==> src/rtl/rdma_inbound_unmap.sv <==
// Inbound RDMA responder: checks a remote address against the exported window,
// strips the window base, performs one local memory access and returns a status/data response.
module rdma_inbound_unmap #(
    parameter logic [31:0] OFFSET      = 32'h8000_0000,
    parameter logic [31:0] WINDOW_SIZE = 32'h1000_0000,
    parameter int unsigned TIMEOUT     = 16
) (
    input  logic        clk,
    input  logic        rst_n,
    input  logic        req_valid,
    output logic        req_ready,
    input  logic [31:0] req_remote_addr,
    input  logic        req_write,
    input  logic [31:0] req_wdata,
    output logic        mem_valid,
    output logic [31:0] mem_addr,
    output logic        mem_write,
    output logic [31:0] mem_wdata,
    input  logic        mem_ack,
    input  logic [31:0] mem_rdata,
    output logic        rsp_valid,
    input  logic        rsp_ready,
    output logic [1:0]  rsp_status,
    output logic [31:0] rsp_rdata,
    output logic        busy
);

    localparam int unsigned AW = 32;
    localparam int unsigned DW = 32;
    localparam int unsigned TW = 16;
    localparam logic [TW-1:0] TIMER_LAST = TW'(TIMEOUT - 1);

    localparam logic [1:0] ST_OK        = 2'b00;
    localparam logic [1:0] ST_WINDOW    = 2'b01;
    localparam logic [1:0] ST_TIMEOUT   = 2'b10;
    localparam logic [1:0] ST_MISALIGN  = 2'b11;

    typedef enum logic [1:0] {
        IDLE  = 2'd0,
        CHECK = 2'd1,
        ISSUE = 2'd2,
        RESP  = 2'd3
    } state_t;

    state_t          state;
    logic [AW-1:0]   addr_q;
    logic            write_q;
    logic [DW-1:0]   wdata_q;
    logic [TW-1:0]   timer;
    logic [AW-1:0]   diff_c;

    // Modular subtraction: addresses below OFFSET wrap to large values and fail the window test.
    assign diff_c = addr_q - OFFSET;

    // Request capture, window check, memory access and response handshake.
    always_ff @(posedge clk or negedge rst_n) begin
        if (!rst_n) begin
            state      <= IDLE;
            addr_q     <= '0;
            write_q    <= 1'b0;
            wdata_q    <= '0;
            timer      <= '0;
            req_ready  <= 1'b0;
            mem_valid  <= 1'b0;
            mem_addr   <= '0;
            mem_write  <= 1'b0;
            mem_wdata  <= '0;
            rsp_valid  <= 1'b0;
            rsp_status <= ST_OK;
            rsp_rdata  <= '0;
            busy       <= 1'b0;
        end else begin
            case (state)
                IDLE: begin
                    req_ready <= 1'b1;
                    busy      <= 1'b0;
                    if (req_valid && req_ready) begin
                        addr_q    <= req_remote_addr;
                        write_q   <= req_write;
                        wdata_q   <= req_wdata;
                        req_ready <= 1'b0;
                        busy      <= 1'b1;
                        state     <= CHECK;
                    end
                end

                CHECK: begin
                    timer <= '0;
                    if (addr_q[1:0] != 2'b00) begin
                        rsp_status <= ST_MISALIGN;
                        rsp_rdata  <= '0;
                        state      <= RESP;
                    end else if (diff_c >= WINDOW_SIZE) begin
                        rsp_status <= ST_WINDOW;
                        rsp_rdata  <= '0;
                        state      <= RESP;
                    end else begin
                        mem_addr  <= diff_c;
                        mem_write <= write_q;
                        mem_wdata <= wdata_q;
                        state     <= ISSUE;
                    end
                end

                // First ISSUE cycle raises mem_valid; acks only count once it is visible.
                ISSUE: begin
                    if (!mem_valid) begin
                        mem_valid <= 1'b1;
                    end else if (mem_ack) begin
                        mem_valid  <= 1'b0;
                        rsp_valid  <= 1'b1;
                        rsp_status <= ST_OK;
                        rsp_rdata  <= mem_write ? '0 : mem_rdata;
                        state      <= RESP;
                    end else if (timer == TIMER_LAST) begin
                        mem_valid  <= 1'b0;
                        rsp_valid  <= 1'b1;
                        rsp_status <= ST_TIMEOUT;
                        rsp_rdata  <= '0;
                        state      <= RESP;
                    end else begin
                        timer <= timer + TW'(1);
                    end
                end

                RESP: begin
                    if (!rsp_valid) begin
                        rsp_valid <= 1'b1;
                    end else if (rsp_ready) begin
                        rsp_valid  <= 1'b0;
                        rsp_status <= ST_OK;
                        rsp_rdata  <= '0;
                        req_ready  <= 1'b1;
                        busy       <= 1'b0;
                        state      <= IDLE;
                    end
                end

                default: state <= IDLE;
            endcase
        end
    end

endmodule
==> config.mk <==
export PLATFORM = ihp-sg13g2
export DESIGN_NAME = rdma_inbound_unmap
export DESIGN_NICKNAME = d
export VERILOG_FILES = /design/src/rtl/rdma_inbound_unmap.sv
export SDC_FILE = /design/constraint.sdc
export NUM_CORES = 1
export LEC_CHECK = 0
export ABC_AREA = 1
export BUFFER_PORTS_ARGS = -buffer_cell sg13g2_buf_2
export CORE_MARGIN = 20
export CORE_UTILIZATION = 54
export CTS_BUF_LIST = sg13g2_buf_8
export DETAILED_ROUTE_END_ITERATION = 10
export PLACE_DENSITY = 0.8
export SYNTH_ARGS = -nofsm -noshare
export SYNTH_HDL_FRONTEND = slang
export SYNTH_SLANG_ARGS = --single-unit
==> constraint.sdc <==
create_clock -name clk -period 1.93 [get_ports clk]
set_clock_uncertainty 0.15 [all_clocks]
set_input_delay 0.386 -clock clk [delete_from_list [all_inputs] [get_ports clk]]
set_output_delay 0.386 -clock clk [all_outputs]
set_load 0.03 [all_outputs]
=== Word level (Yosys, flattened, before mapping) ===
Index checks and enable logic that the tools add are counted.
Widths: inputs -> output; s select.

* Order comparisons: 1
* Equal/unequal tests: 12
* Muxes and demuxes: 45
* Add/sub/neg operators: 2
* Bitwise logic cells: 2
* Reduce and logical (&&, ||, !) cells: 14

{| class="wikitable"
|+ Operator list
! cell !! number
|-
| $mux 32 || 8
|-
| $pmux 32 s3 || 1
|-
| $mux 16 || 3
|-
| $ge 32x29->1 const B || 1
|-
| $pmux 16 s2 || 1
|-
| $sub 32x32->32 const B || 1
|-
| $mux 2 || 11
|-
| $add 16x1->16 const B || 1
|-
| $eq 16x4->1 const B || 1
|-
| $mux 1 || 16
|-
| $ne 2x2->1 const B || 6
|-
| $reduce_and 3->1 || 3
|-
| $pmux 2 s4 || 1
|-
| $reduce_bool 2->1 || 4
|-
| $ne 3x3->1 const B || 2
|-
| $pmux 1 s2 || 3
|-
| $pmux 2 s3 || 1
|-
| $reduce_and 6->1 || 1
|-
| $reduce_and 5->1 || 1
|-
| $eq 2x2->1 const B || 2
|-
| $reduce_and 4->1 || 1
|-
| $reduce_bool 3->1 || 1
|-
| $eq 2x1->1 const B || 1
|-
| $logic_not 2->1 || 1
|-
| 3 further kinds || 4
|}

* Bits in registers: 186
* Logic and storage cells: 90
* Input port bits: 102

=== Logic depth before layout (Yosys ltp) ===
Gate-level depths: netlist of run 1.

* Depth in word-level cells: 5
* Depth in mapped cells: 12
* Mapped depth without buffers: 10

=== Least setup slack after synthesis of run 1 ===
No wires, ideal clock.

* Path kind: register to register
* Start: reg timer[1]
* End: reg rsp_status[1]
* Slack: 593 ps
* Arrival: 1070 ps
* Stages on the path, launching flop included: 13
* Path through: dfrbpq_1 -> nand2_2 -> nor2_2 -> inv_2 -> nor4_2 -> nand4_1 -> nand2b_2 -> nand3_1 -> buf_8 -> inv_4 -> buf_8 -> nand2_1 -> nand2_1

* Longest elaborated chain between the ends: 3

{| class="wikitable"
|+ RTL lines
! element !! line !! RTL
|-
| start, declared || 49 || <nowiki>logic [TW-1:0] timer;</nowiki>
|-
| start signal, assigned || 122 || <nowiki>timer <= timer + TW'(1);</nowiki>
|-
| $eq 16x4->1 || 115 || <nowiki>end else if (timer == TIMER_LAST) begin</nowiki>
|-
| $ne 3x3->1 (no line) || n/a ||
|-
| $reduce_and 6->1 (no line) || n/a ||
|-
| end signal, assigned || 112 || <nowiki>rsp_status <= ST_OK;</nowiki>
|-
| end signal, assigned || 118 || <nowiki>rsp_status <= ST_TIMEOUT;</nowiki>
|-
| end signal, assigned || 131 || <nowiki>rsp_status <= ST_OK;</nowiki>
|-
| end, declared || 23 || <nowiki>output logic [1:0] rsp_status,</nowiki>
|}

No other way between the ends.
A chain may end at the register's enable or synchronous reset.

=== Worst setup path in the final report of run 1 ===
* Start: reg addr_q[0]
* End: reg rsp_rdata[8]

* Longest elaborated chain between the ends: 4
* Elaborated cells on any way between the ends: 7
* Those cells by class: add/sub (1); order compare (1); eq/ne (1); mux (2); reduce/logical (2)

{| class="wikitable"
|+ RTL lines
! element !! line !! RTL
|-
| start, declared || 46 || <nowiki>logic [AW-1:0] addr_q;</nowiki>
|-
| start signal, assigned || 78 || <nowiki>addr_q <= req_remote_addr;</nowiki>
|-
| $sub 32x32->32 || 53 || <nowiki>assign diff_c = addr_q - OFFSET;</nowiki>
|-
| $ge 32x29->1 || 93 || <nowiki>end else if (diff_c >= WINDOW_SIZE) begin</nowiki>
|-
| $ne 3x3->1 (no line) || n/a ||
|-
| $reduce_and 6->1 (no line) || n/a ||
|-
| end signal, assigned || 113 || <nowiki>rsp_rdata <= mem_write ? '0 : mem_rdata;</nowiki>
|-
| end, declared || 24 || <nowiki>output logic [31:0] rsp_rdata,</nowiki>
|}

Parallel ways exist; a longest one is shown, timed or not.

==> reports/results.txt, run 1 <==
Die ar. -> 0.0404 mm^2
CP arrival -> 1.74 ns
WP buf/inv -> 3
CP delay by family, top -> simple AND/OR/NAND/NOR gates
Final Max Tran Viols -> 0
Width of the die -> 201 um
Port Buffers -> 204
Leak Pwr -> 600 nW
Sw Ratio -> 24.4%
Crit path kind -> flop to flop
Yosys warns -> 1
DP HPWL -> 21.6 mm
Most instantiated cells after synthesis -> dfrbpq_1 (186), nand2_1 (169), mux2_1 (77)
Reg power frac -> 56.4%
Antenna viol nets, final -> 0
CP startpoint kind -> flop
F_max -> 585 MHz
Switching power -> 0.00330 W
DR vias/cell -> 5.55
Post-Route WL -> 27.2 mm
Share of cells above drive strength 1 -> 28.3%
Gr usage total -> 8.93%
Relative slew slack -> 85.2%
Tap cells -> 0
Clock sink count -> 186
Post-CTS setup buffers -> 0
Part of the cycle the worst path needs -> 88.6%
Least-Margin Pin Slew -> 0.371 ns
Hold Violations, Final -> 0
Reg clk slew, reported paths -> 0.03 ns
DR vias -> 5545
Drt wl/cell -> 27.2 um
Final setup fails -> 0
PostCTS Resize Cnt -> 0
Initial core utilization -> 56.3%
Combinational share of power -> 22.1%
DRT iter0 DRCs -> 185
Max_cap viols -> 0
Total gr overflow -> 0
Placed Area -> 0.0162 mm^2
CTS tree -> done
Post-synthesis cell area -> 0.0140 mm^2
Clk buf depth -> 3
Die height -> 201 um
Critical path's most frequent cell -> nand2_1
Synthesis-to-layout area growth -> 24.0%
Clock H-tree levels -> 5
Crit. End Element -> flop
Fillers -> 1100
PD cells -> 781 mW/mm^2
Mapped Avg Cell Area -> 20.4 um^2
Seq cells post-synth -> 186
# DRC -> 0
Largest net degree at the start of global routing -> 17
Nets -> 1098
Clock Latency Late Sink -> 0.31 ns
Status -> finished with violations
Root buffer cell -> buf_8
First-pass GRT wire length -> 40.6 mm
Ports -> 205
Max incr delay on CP -> 0.20 ns
Post-route cell area -> 0.0173 mm^2
Highest-delay cell along the critical path -> buf_1
Syn_nets -> 789
Non-Filler Instances -> 1000
Failing checks -> max-fanout violations
Synth Instances -> 687
RSZ-0062 raised after global routing -> false
Hold Path Class -> input pin to flop
Area of the multi-input gates -> 0.00421 mm^2
Most frequent cell after synthesis -> dfrbpq_1
Final worst setup slack -> 0.219 ns
Sequential Area -> 0.00911 mm^2
Dpl ws -> 0.198 ns
Row count -> 41
Yosys top cell by area -> dfrbpq_1
Vias in the first global route -> 5924
CTS Buf Count -> 49
DRT Pass-1 Iters -> 4
Power Total -> 0.0135 W
Sum Neg Setup Slack -> 0 ns
Max-fanout violation count -> 1
Max VDD drop -> 8.51 mV
Cts hold-fix bufs -> 0
Seq/Total Area, Yosys -> 65.2%
Cell-internal power -> 0.0102 W
Critical Path, Cell by Cell -> nor2_1 -> nand3_1 -> nor4_2 -> nand2_1 -> inv_2 -> nor3_1 -> nand3_1 -> buf_1 -> buf_1 -> nand2_1 -> nand2_1
N_diodes -> 0
Top_reg_cell synth -> dfrbpq_1
Synth area leaders -> dfrbpq_1 (65%), mux2_1 (10%), nand2_1 (8.8%)
Crit path time final -> 1.71 ns
Top cell type's share of synthesized area -> 65.2%
DR WL Metal4 -> 354 um
Initial antenna violation count -> 0
Routed wl Metal3 -> 12.4 mm
Worst EP required -> 1.96 ns
Core ar. -> 0.0248 mm^2
Synth cell types -> 29
Metal2 wire length -> 14.4 mm
Clock Power Share -> 21.5%
Post-Place Cells -> 945
Routability cong. -> 0.590
Critical path fanouts, max -> 8
==> power by group through the flow <==
stage	combinational (W)	sequential [W]	clock, W
floorplan	0.00148	0.00818	0
global placement	0.00295	0.00767	0
detailed placement	0.00301	0.00769	0
CTS	0.00303	0.00766	0.00294
global route	0.00326	0.00775	0.00309
finish	0.00300	0.00764	0.00291
==> layout by cell type, fill, tap and decap left out, drive strengths merged <==
master / synthesis / final
a21oi: 9 / 9
a21o: 2 / 2
nand2b: 3 / 3
inv: 55 / 61
nand3b: 2 / 2
nor4: 4 / 4
o21ai: 52 / 52
nand4: 5 / 5
dfrbpq: 186 / 186
nand3: 11 / 11
a221oi: 2 / 2
nor2b: 40 / 40
nor2: 25 / 25
nor3: 9 / 9
nand2: 170 / 170
a22oi: 2 / 2
mux2: 77 / 77
buf: 32 / 339
and2: 1 / 1
==> registers in the layout (all words and copies together) (netlist names) <==
| register | count |
|---|---|
| addr_q | 32 |
| busy | 1 |
| mem_addr | 32 |
| mem_valid | 1 |
| mem_wdata | 32 |
| mem_write | 1 |
| req_ready | 1 |
| rsp_rdata | 32 |
| rsp_status | 2 |
| rsp_valid | 1 |
| state | 2 |
| timer | 16 |
| wdata_q | 32 |
| write_q | 1 |
==> kinds of logic (layout without fill, tap and decap cells) <==
group | count (synthesis) | after routing | synth area share [%]
buffers and inverters | 87 | 400 | 4.72
AOI/OAI and AO/OA | 67 | 67 | 4.54
DFF | 186 | 186 | 65.2
muxes | 77 | 77 | 9.99
and+or+nand+nor | 270 | 270 | 15.6
==> routing by layer <==
| metal | share of wire (%) | global-route usage, % | vias up |
|---|---|---|---|
| Metal4 | 1.3 | 0.111 | 0 |
| Metal2 | 53 | 21.7 | 2482 |
| Metal5 | 0 | 0 | - |
| Metal1 | - | - | 3011 |
| Metal3 | 46 | 14.6 | 52 |
==> worst reg2reg max path: stages (launching register included) <==
cell and delay, ns:
dfrbpq_1 0.18, nor2_1 0.10, nand3_1 0.10, nor4_2 0.14, nand2_1 0.17, inv_2 0.12
nor3_1 0.06, nand3_1 0.09, buf_1 0.14, buf_1 0.20, nand2_1 0.10, nand2_1 0.05
==> per-stage QoR <==
step | hold WS (ns) | util [%]
finish | 0.0907 | 69.8
global route | 0.0428 | 69.8
CTS | 0.0758 | 69.8
detailed placement | 0.116 | 65.0
global placement | 0.115 | 65.0
floorplan | 0.118 | -
==> cell type report <==
cell class | instances | share of cell area [%]
sequential | 186 | 52.5
multi-input combinational | 414 | 24.3
timing repair buffer | 290 | 14.5
clock buffer | 49 | 6.67
inverter | 55 | 1.82
clock inverter | 6 | 0.188
==> path summary, 6_finish.rpt <==
kind / startpoint / to / slack (ns) / depth (start not counted)
worst max-delay path: addr_q[0]$_DFFE_PN0P_ / rsp_rdata[8]$_DFFE_PN0P_ / 0.22 / 11
worst min-delay path: req_wdata[4] / wdata_q[4]$_DFFE_PN0P_ / 0.09 / 3
worst max register to register: addr_q[0]$_DFFE_PN0P_ / rsp_rdata[8]$_DFFE_PN0P_ / 0.22 / 11
worst min register to register: mem_addr[31]$_DFFE_PN0P_ / mem_addr[31]$_DFFE_PN0P_ / 0.12 / 1
max in group asynchronous: rst_n / wdata_q[16]$_DFFE_PN0P_ / 0.88 / 4
min in group asynchronous: rst_n / wdata_q[11]$_DFFE_PN0P_ / 0.20 / 1
No activity file was read; power rests on OpenSTA's default activity.
==> run 2: changes to the inputs <==
==> constraint.sdc (replaced) <==
create_clock -name clk -period 1.9 [get_ports clk]
set_clock_uncertainty 0.15 [all_clocks]
set_input_delay 0.38 -clock clk [delete_from_list [all_inputs] [get_ports clk]]
set_output_delay 0.38 -clock clk [all_outputs]
set_load 0.03 [all_outputs]
==> reports/results.txt, run 2 (synthesis results as in run 1) <==
CP startpoint kind -> flop
Clock Latency Late Sink -> 0.30 ns (about the same)
Core ar. -> 0.0248 mm^2 (unchanged)
Post-Route WL -> 27.6 mm (+1.6%)
Largest net degree at the start of global routing -> 17 (unchanged)
Worst setup endpoint -> mem_wdata[2]$_DFFE_PN0P_
Post-route cell area -> 0.0174 mm^2 (+0.20%)
Crit path launch -> addr_q[0]$_DFFE_PN0P_
Drt wl/cell -> 27.5 um (+1.4%)
Crit path kind -> flop to flop
Cells on worst reg2reg path -> 9 (-2)
DRT iter0 DRCs -> 204 (+10%)
Antenna viol nets, final -> 0 (unchanged)
Top layer in use -> Metal4
Max VDD drop -> 17.5 mV (+110%)
DP HPWL -> 22.0 mm (+2.0%)
Ports -> 205 (unchanged)
Clock sink count -> 186 (unchanged)
PD cells -> 795 mW/mm^2 (+1.8%)
Critical path's most frequent cell -> buf_1
Hold Violations, Final -> 0 (unchanged)
Commonest non-fill, non-tap cell in the layout -> buf_2
Row count -> 41 (unchanged)
Final Max Tran Viols -> 0 (unchanged)
Reg2Reg Capture Point -> mem_wdata[2]$_DFFE_PN0P_
Die height -> 201 um (unchanged)
# DRC -> 0 (unchanged)
Placed Area -> 0.0162 mm^2 (+0.20%)
Part of the cycle the worst path needs -> 91.5% (+2.8 points)
Failing checks -> max-fanout violations
Highest-delay cell along the critical path -> dfrbpq_1
Worst EP required -> 1.92 ns (-0.04 ns)
N_diodes -> 0 (unchanged)
Worst R2R Setup Slack -> 0.16 ns (-0.06 ns)
Status -> finished with violations
CP arrival -> 1.76 ns (+0.02 ns)
RSZ-0062 raised after global routing -> false
DRT Pass-1 Iters -> 4 (unchanged)
Sum Neg Setup Slack -> 0 ns (unchanged)
Total gr overflow -> 0 (unchanged)
Tap cells -> 0 (unchanged)
Final setup fails -> 0 (unchanged)
Relative slew slack -> 85.1% (-0.14 points)
Reg clk slew, reported paths -> 0.03 ns (about the same)
Max_cap viols -> 0 (unchanged)
Hold Path Class -> input pin to flop
Vias in the first global route -> 5967 (+0.73%)
PostCTS Resize Cnt -> 0 (unchanged)
Routability cong. -> 0.588 (-0.22%)
Port Buffers -> 204 (unchanged)
CTS Buf Count -> 49 (unchanged)
Crit. End Element -> flop
Root buffer cell -> buf_8
Leak Pwr -> 599 nW (-0.18%)
Non-Filler Instances -> 1002 (+0.20%)
Post-CTS setup buffers -> 0 (unchanged)
Initial antenna violation count -> 0 (unchanged)
Max-fanout violation count -> 1 (unchanged)
Share of cells above drive strength 1 -> 28.2% (-0.056 points)
Synthesis-to-layout area growth -> 24.3%
F_max -> 575 MHz (-1.5%)
DR WL Metal4 -> 395 um (+12%)
Cts hold-fix bufs -> 0 (unchanged)
R2r startpoint -> addr_q[0]$_DFFE_PN0P_
Clock H-tree levels -> 5 (unchanged)
Least-Margin Pin Slew -> 0.374 ns (+0.00342 ns)
Gr usage total -> 9.01% (+0.080 points)
Routed wl Metal3 -> 12.4 mm (-0.11%)
CTS tree -> done
Post-Place Cells -> 947 (+0.21%)
Critical Path, Cell by Cell -> nor2_1 -> nand3_1 -> nor4_2 -> nand2_1 -> buf_2 -> buf_1 -> buf_1 -> buf_1 -> o21ai_1
Crit path time final -> 1.74 ns (+0.0269 ns)
Max incr delay on CP -> 0.18 ns (-0.02 ns)
Nets -> 1100 (+0.18%)
Fillers -> 1086 (-1.3%)
Initial core utilization -> 56.3% (unchanged)
Die ar. -> 0.0404 mm^2 (unchanged)
First-pass GRT wire length -> 40.9 mm (+0.85%)
Clk buf depth -> 3 (unchanged)
DR vias -> 5601 (+1.0%)
Metal2 wire length -> 14.8 mm (+2.9%)
DR vias/cell -> 5.59 (+0.81%)
Critical path fanouts, max -> 7 (-1)
Most frequent cells in the layout -> buf_2 (215), dfrbpq_1 (186), nand2_1 (169)
Width of the die -> 201 um (unchanged)
==> run 2: layout make-up <==
| type | instances | area (um^2) | area share [%] |
|---|---|---|---|
| clock buffers | 49 | 1160 | 6.65 |
| clock inverters | 6 | 32.7 | 0.188 |
| inverters | 55 | 316 | 1.82 |
| multi-input cells | 414 | 4210 | 24.2 |
| flip-flops and latches | 186 | 9110 | 52.4 |
| repair buffers | 292 | 2550 | 14.7 |
==> run 2: metal layers <==
layer / up-vias / track usage, %
Metal5: - / 0
Metal4: 0 / 0
Metal3: 65 / 14.5
Metal2: 2540 / 22.3
Metal1: 2996 / -
==> run 2: power by group <==
part / total (W) / internal, W / switching, W
Clock: 0.00298 / 0.00190 / 0.00108
Sequential: 0.00776 / 0.00730 / 0.000464
Combinational: 0.00307 / 0.00122 / 0.00184
==> run 2: worst min-delay path by stage <==
stage	from	to	depth (start not counted)
3_3_place_gp	mem_addr[1]$_DFFE_PN0P_	mem_addr[1]$_DFFE_PN0P_	1
2_1_floorplan	timer[3]$_DFFE_PN0P_	timer[3]$_DFFE_PN0P_	2
4_1_cts	req_wdata[7]	wdata_q[7]$_DFFE_PN0P_	3
5_1_grt	req_wdata[7]	wdata_q[7]$_DFFE_PN0P_	3
6_report	req_wdata[14]	wdata_q[14]$_DFFE_PN0P_	3
3_5_place_dp	mem_addr[0]$_DFFE_PN0P_	mem_addr[0]$_DFFE_PN0P_	1
==> run 2: critical path: cells and delay by family, from the launching register on <==
kind            cells  cell delay, ns
buf+inv             4            0.62
flops               1            0.18
compound gates      1            0.10
simple gates        4            0.54
==> run 2: stage by stage <==
step | power [W] | setup WS (ns) | utilization, % | hold WS [ns]
6_report | 0.0138 | 0.162 | 69.9 | 0.0889
5_1_grt | 0.0144 | 0.00765 | 69.9 | 0.0583
4_1_cts | 0.0139 | 0.113 | 69.9 | 0.0638
3_5_place_dp | 0.0109 | 0.114 | 65.1 | 0.117
3_3_place_gp | 0.0108 | 0.152 | 65.1 | 0.115
2_1_floorplan | 0.00981 | 0.563 | - | 0.118
==> run 3: changes to the inputs <==
--- a/config.mk
+++ b/config.mk
@@ -11,6 +11,7 @@
 export CORE_UTILIZATION = 54
 export CTS_BUF_LIST = sg13g2_buf_8
 export DETAILED_ROUTE_END_ITERATION = 10
+export GPL_TIMING_DRIVEN = 0
 export PLACE_DENSITY = 0.8
 export SYNTH_ARGS = -nofsm -noshare
 export SYNTH_HDL_FRONTEND = slang
==> reports/results.txt, run 3 (synthesis results as in run 1) <==
Largest net degree at the start of global routing -> 17 (unchanged)
Startpoint of the worst hold path -> req_wdata[6]
DR vias -> 5653 (+0.93%)
Non-Filler Instances -> 1010 (+0.80%)
Commonest non-fill, non-tap cell in the layout -> buf_2
Synthesis-to-layout area growth -> 25.1%
Final Max Tran Viols -> 0 (unchanged)
Die height -> 201 um (unchanged)
Crit path kind -> flop to flop
Share of cells above drive strength 1 -> 28.6% (+0.37 points)
Routability cong. -> 0.581 (-1.3%)
Initial core utilization -> 56.3% (unchanged)
Ports -> 205 (unchanged)
Final worst setup slack -> 0.120 ns (-0.0423 ns)
Row count -> 41 (unchanged)
Clock sink count -> 186 (unchanged)
Hold Violations, Final -> 0 (unchanged)
Hold Path Class -> input pin to flop
Critical path fanouts, max -> 8 (+1)
DRT iter0 DRCs -> 257 (+26%)
Status -> finished with violations
Initial antenna violation count -> 0 (unchanged)
CP startpoint kind -> flop
Drt wl/cell -> 29.1 um (+5.6%)
Max VDD drop -> 7.96 mV (-55%)
Post-CTS setup buffers -> 0 (unchanged)
Port Buffers -> 204 (unchanged)
Gr usage total -> 9.67% (+0.66 points)
F_max -> 562 MHz (-2.4%)
Clock Latency Late Sink -> 0.31 ns (about the same)
Most frequent cells in the layout -> buf_2 (217), dfrbpq_1 (186), nand2_1 (169)
Failing checks -> max-fanout violations
R2r startpoint -> state[1]$_DFFE_PN0P_
RSZ-0062 raised after global routing -> false
Crit path time final -> 1.78 ns (+0.0423 ns)
Clk buf depth -> 3 (unchanged)
DP HPWL -> 23.1 mm (+4.8%)
Final core occ -> 70.4% (+0.50 points)
CTS Buf Count -> 49 (unchanged)
Antenna viol nets, final -> 0 (unchanged)
Vias in the first global route -> 6131 (+2.7%)
DR vias/cell -> 5.60 (+0.13%)
Root buffer cell -> buf_8
Part of the cycle the worst path needs -> 93.7% (+2.2 points)
Post-Route WL -> 29.4 mm (+6.5%)
Least-Margin Pin Slew -> 0.250 ns (-0.124 ns)
Max_cap viols -> 0 (unchanged)
Dpl ws -> -0.0327 ns (-0.147 ns)
Final setup fails -> 0 (unchanged)
Clock H-tree levels -> 5 (unchanged)
Worst EP required -> 1.92 ns (about the same)
Core ar. -> 0.0248 mm^2 (unchanged)
CTS tree -> done
Width of the die -> 201 um (unchanged)
Reg clk slew, reported paths -> 0.03 ns (about the same)
Fillers -> 1105 (+1.7%)
Leak Pwr -> 590 nW (-1.4%)
Tap cells -> 0 (unchanged)
Crit. End Element -> flop
Total gr overflow -> 0 (unchanged)
Crit path launch -> state[1]$_DFFE_PN0P_
Max-fanout violation count -> 1 (unchanged)
Post-Place Cells -> 955 (+0.84%)
First-pass GRT wire length -> 43.6 mm (+6.7%)
Power Total -> 0.0141 W (+1.9%)
Die ar. -> 0.0404 mm^2 (unchanged)
N_diodes -> 0 (unchanged)
Cts hold-fix bufs -> 0 (unchanged)
CP arrival -> 1.80 ns (+0.04 ns)
Nets -> 1108 (+0.73%)
PD cells -> 804 mW/mm^2 (+1.2%)
# DRC -> 0 (unchanged)
Relative slew slack -> 90.0% (+4.9 points)
DRT Pass-1 Iters -> 5 (+1)
==> run 3: cell types whose count changed in the layout (fill, tap and decap cells not counted) <==
cell	previous run	this run
buf_1	74	77
buf_2	215	217
buf_4	1	0
buf_8	51	55
nor2_1	21	20
nor2_2	4	5
==> run 3: stage by stage <==
stage          hold WS, ns  TNS [ns]  cell area (um^2)
2_1_floorplan        0.118         0             14000
3_3_place_gp         0.116   -193.79             15800
3_5_place_dp         0.116    -0.422             16300
4_1_cts             0.0711         0             17500
5_1_grt             0.0609         0             17500
6_report            0.0906         0             17500
==> run 3: repair_timing <==
item                                    4_1_cts  5_1_grt
endpoints found under the setup margin        0       68
resized for setup                             0        6
endpoints found under the hold margin         0        0
==> run 3: worst paths after layout <==
| kind | to | slack [ns] | depth (start not counted) |
|---|---|---|---|
| max | timer[9]$_DFFE_PN0P_ | 0.12 | 12 |
| min | wdata_q[6]$_DFFE_PN0P_ | 0.09 | 3 |
| max reg2reg | timer[9]$_DFFE_PN0P_ | 0.12 | 12 |
| min reg2reg | mem_addr[30]$_DFFE_PN0P_ | 0.12 | 1 |
| max in group asynchronous | mem_wdata[8]$_DFFE_PN0P_ | 0.30 | 6 |
| min in group asynchronous | state[1]$_DFFE_PN0P_ | 0.40 | 3 |
==> run 3: area by class of cell <==
class	instances	area [um^2]	area share, %
buffer	32	345	1.97
clock buffer	49	1160	6.61
clock inverter	6	32.7	0.187
inverter	55	316	1.80
multi-input combinational	414	4210	24.1
sequential	186	9110	52.1
timing repair buffer	268	2320	13.3
==> run 3: report_power, final <==
group / switching, W / internal, W
combinational: 0.00194 / 0.00140
clock: 0.00110 / 0.00190
sequential: 0.000444 / 0.00730
==> run 3: layer usage <==
metal / track usage (%) / vias up / wire length [um]
Metal1: - / 3029 / -
Metal2: 23.7 / 2573 / 15800
Metal3: 15.6 / 51 / 13200
Metal4: 0.332 / 0 / 393
Metal5: 0 / - / 0
==> run 3: critical path, cell delays in order, from the launching register on <==
cell	delay (ns)
dfrbpq_1	0.24
inv_4	0.06
nor2_2	0.06
buf_2	0.14
nand2b_2	0.08
o21ai_1	0.15
a21oi_2	0.10
buf_2	0.14
inv_2	0.07
buf_8	0.08
buf_1	0.16
nand2_1	0.08
a221oi_1	0.13
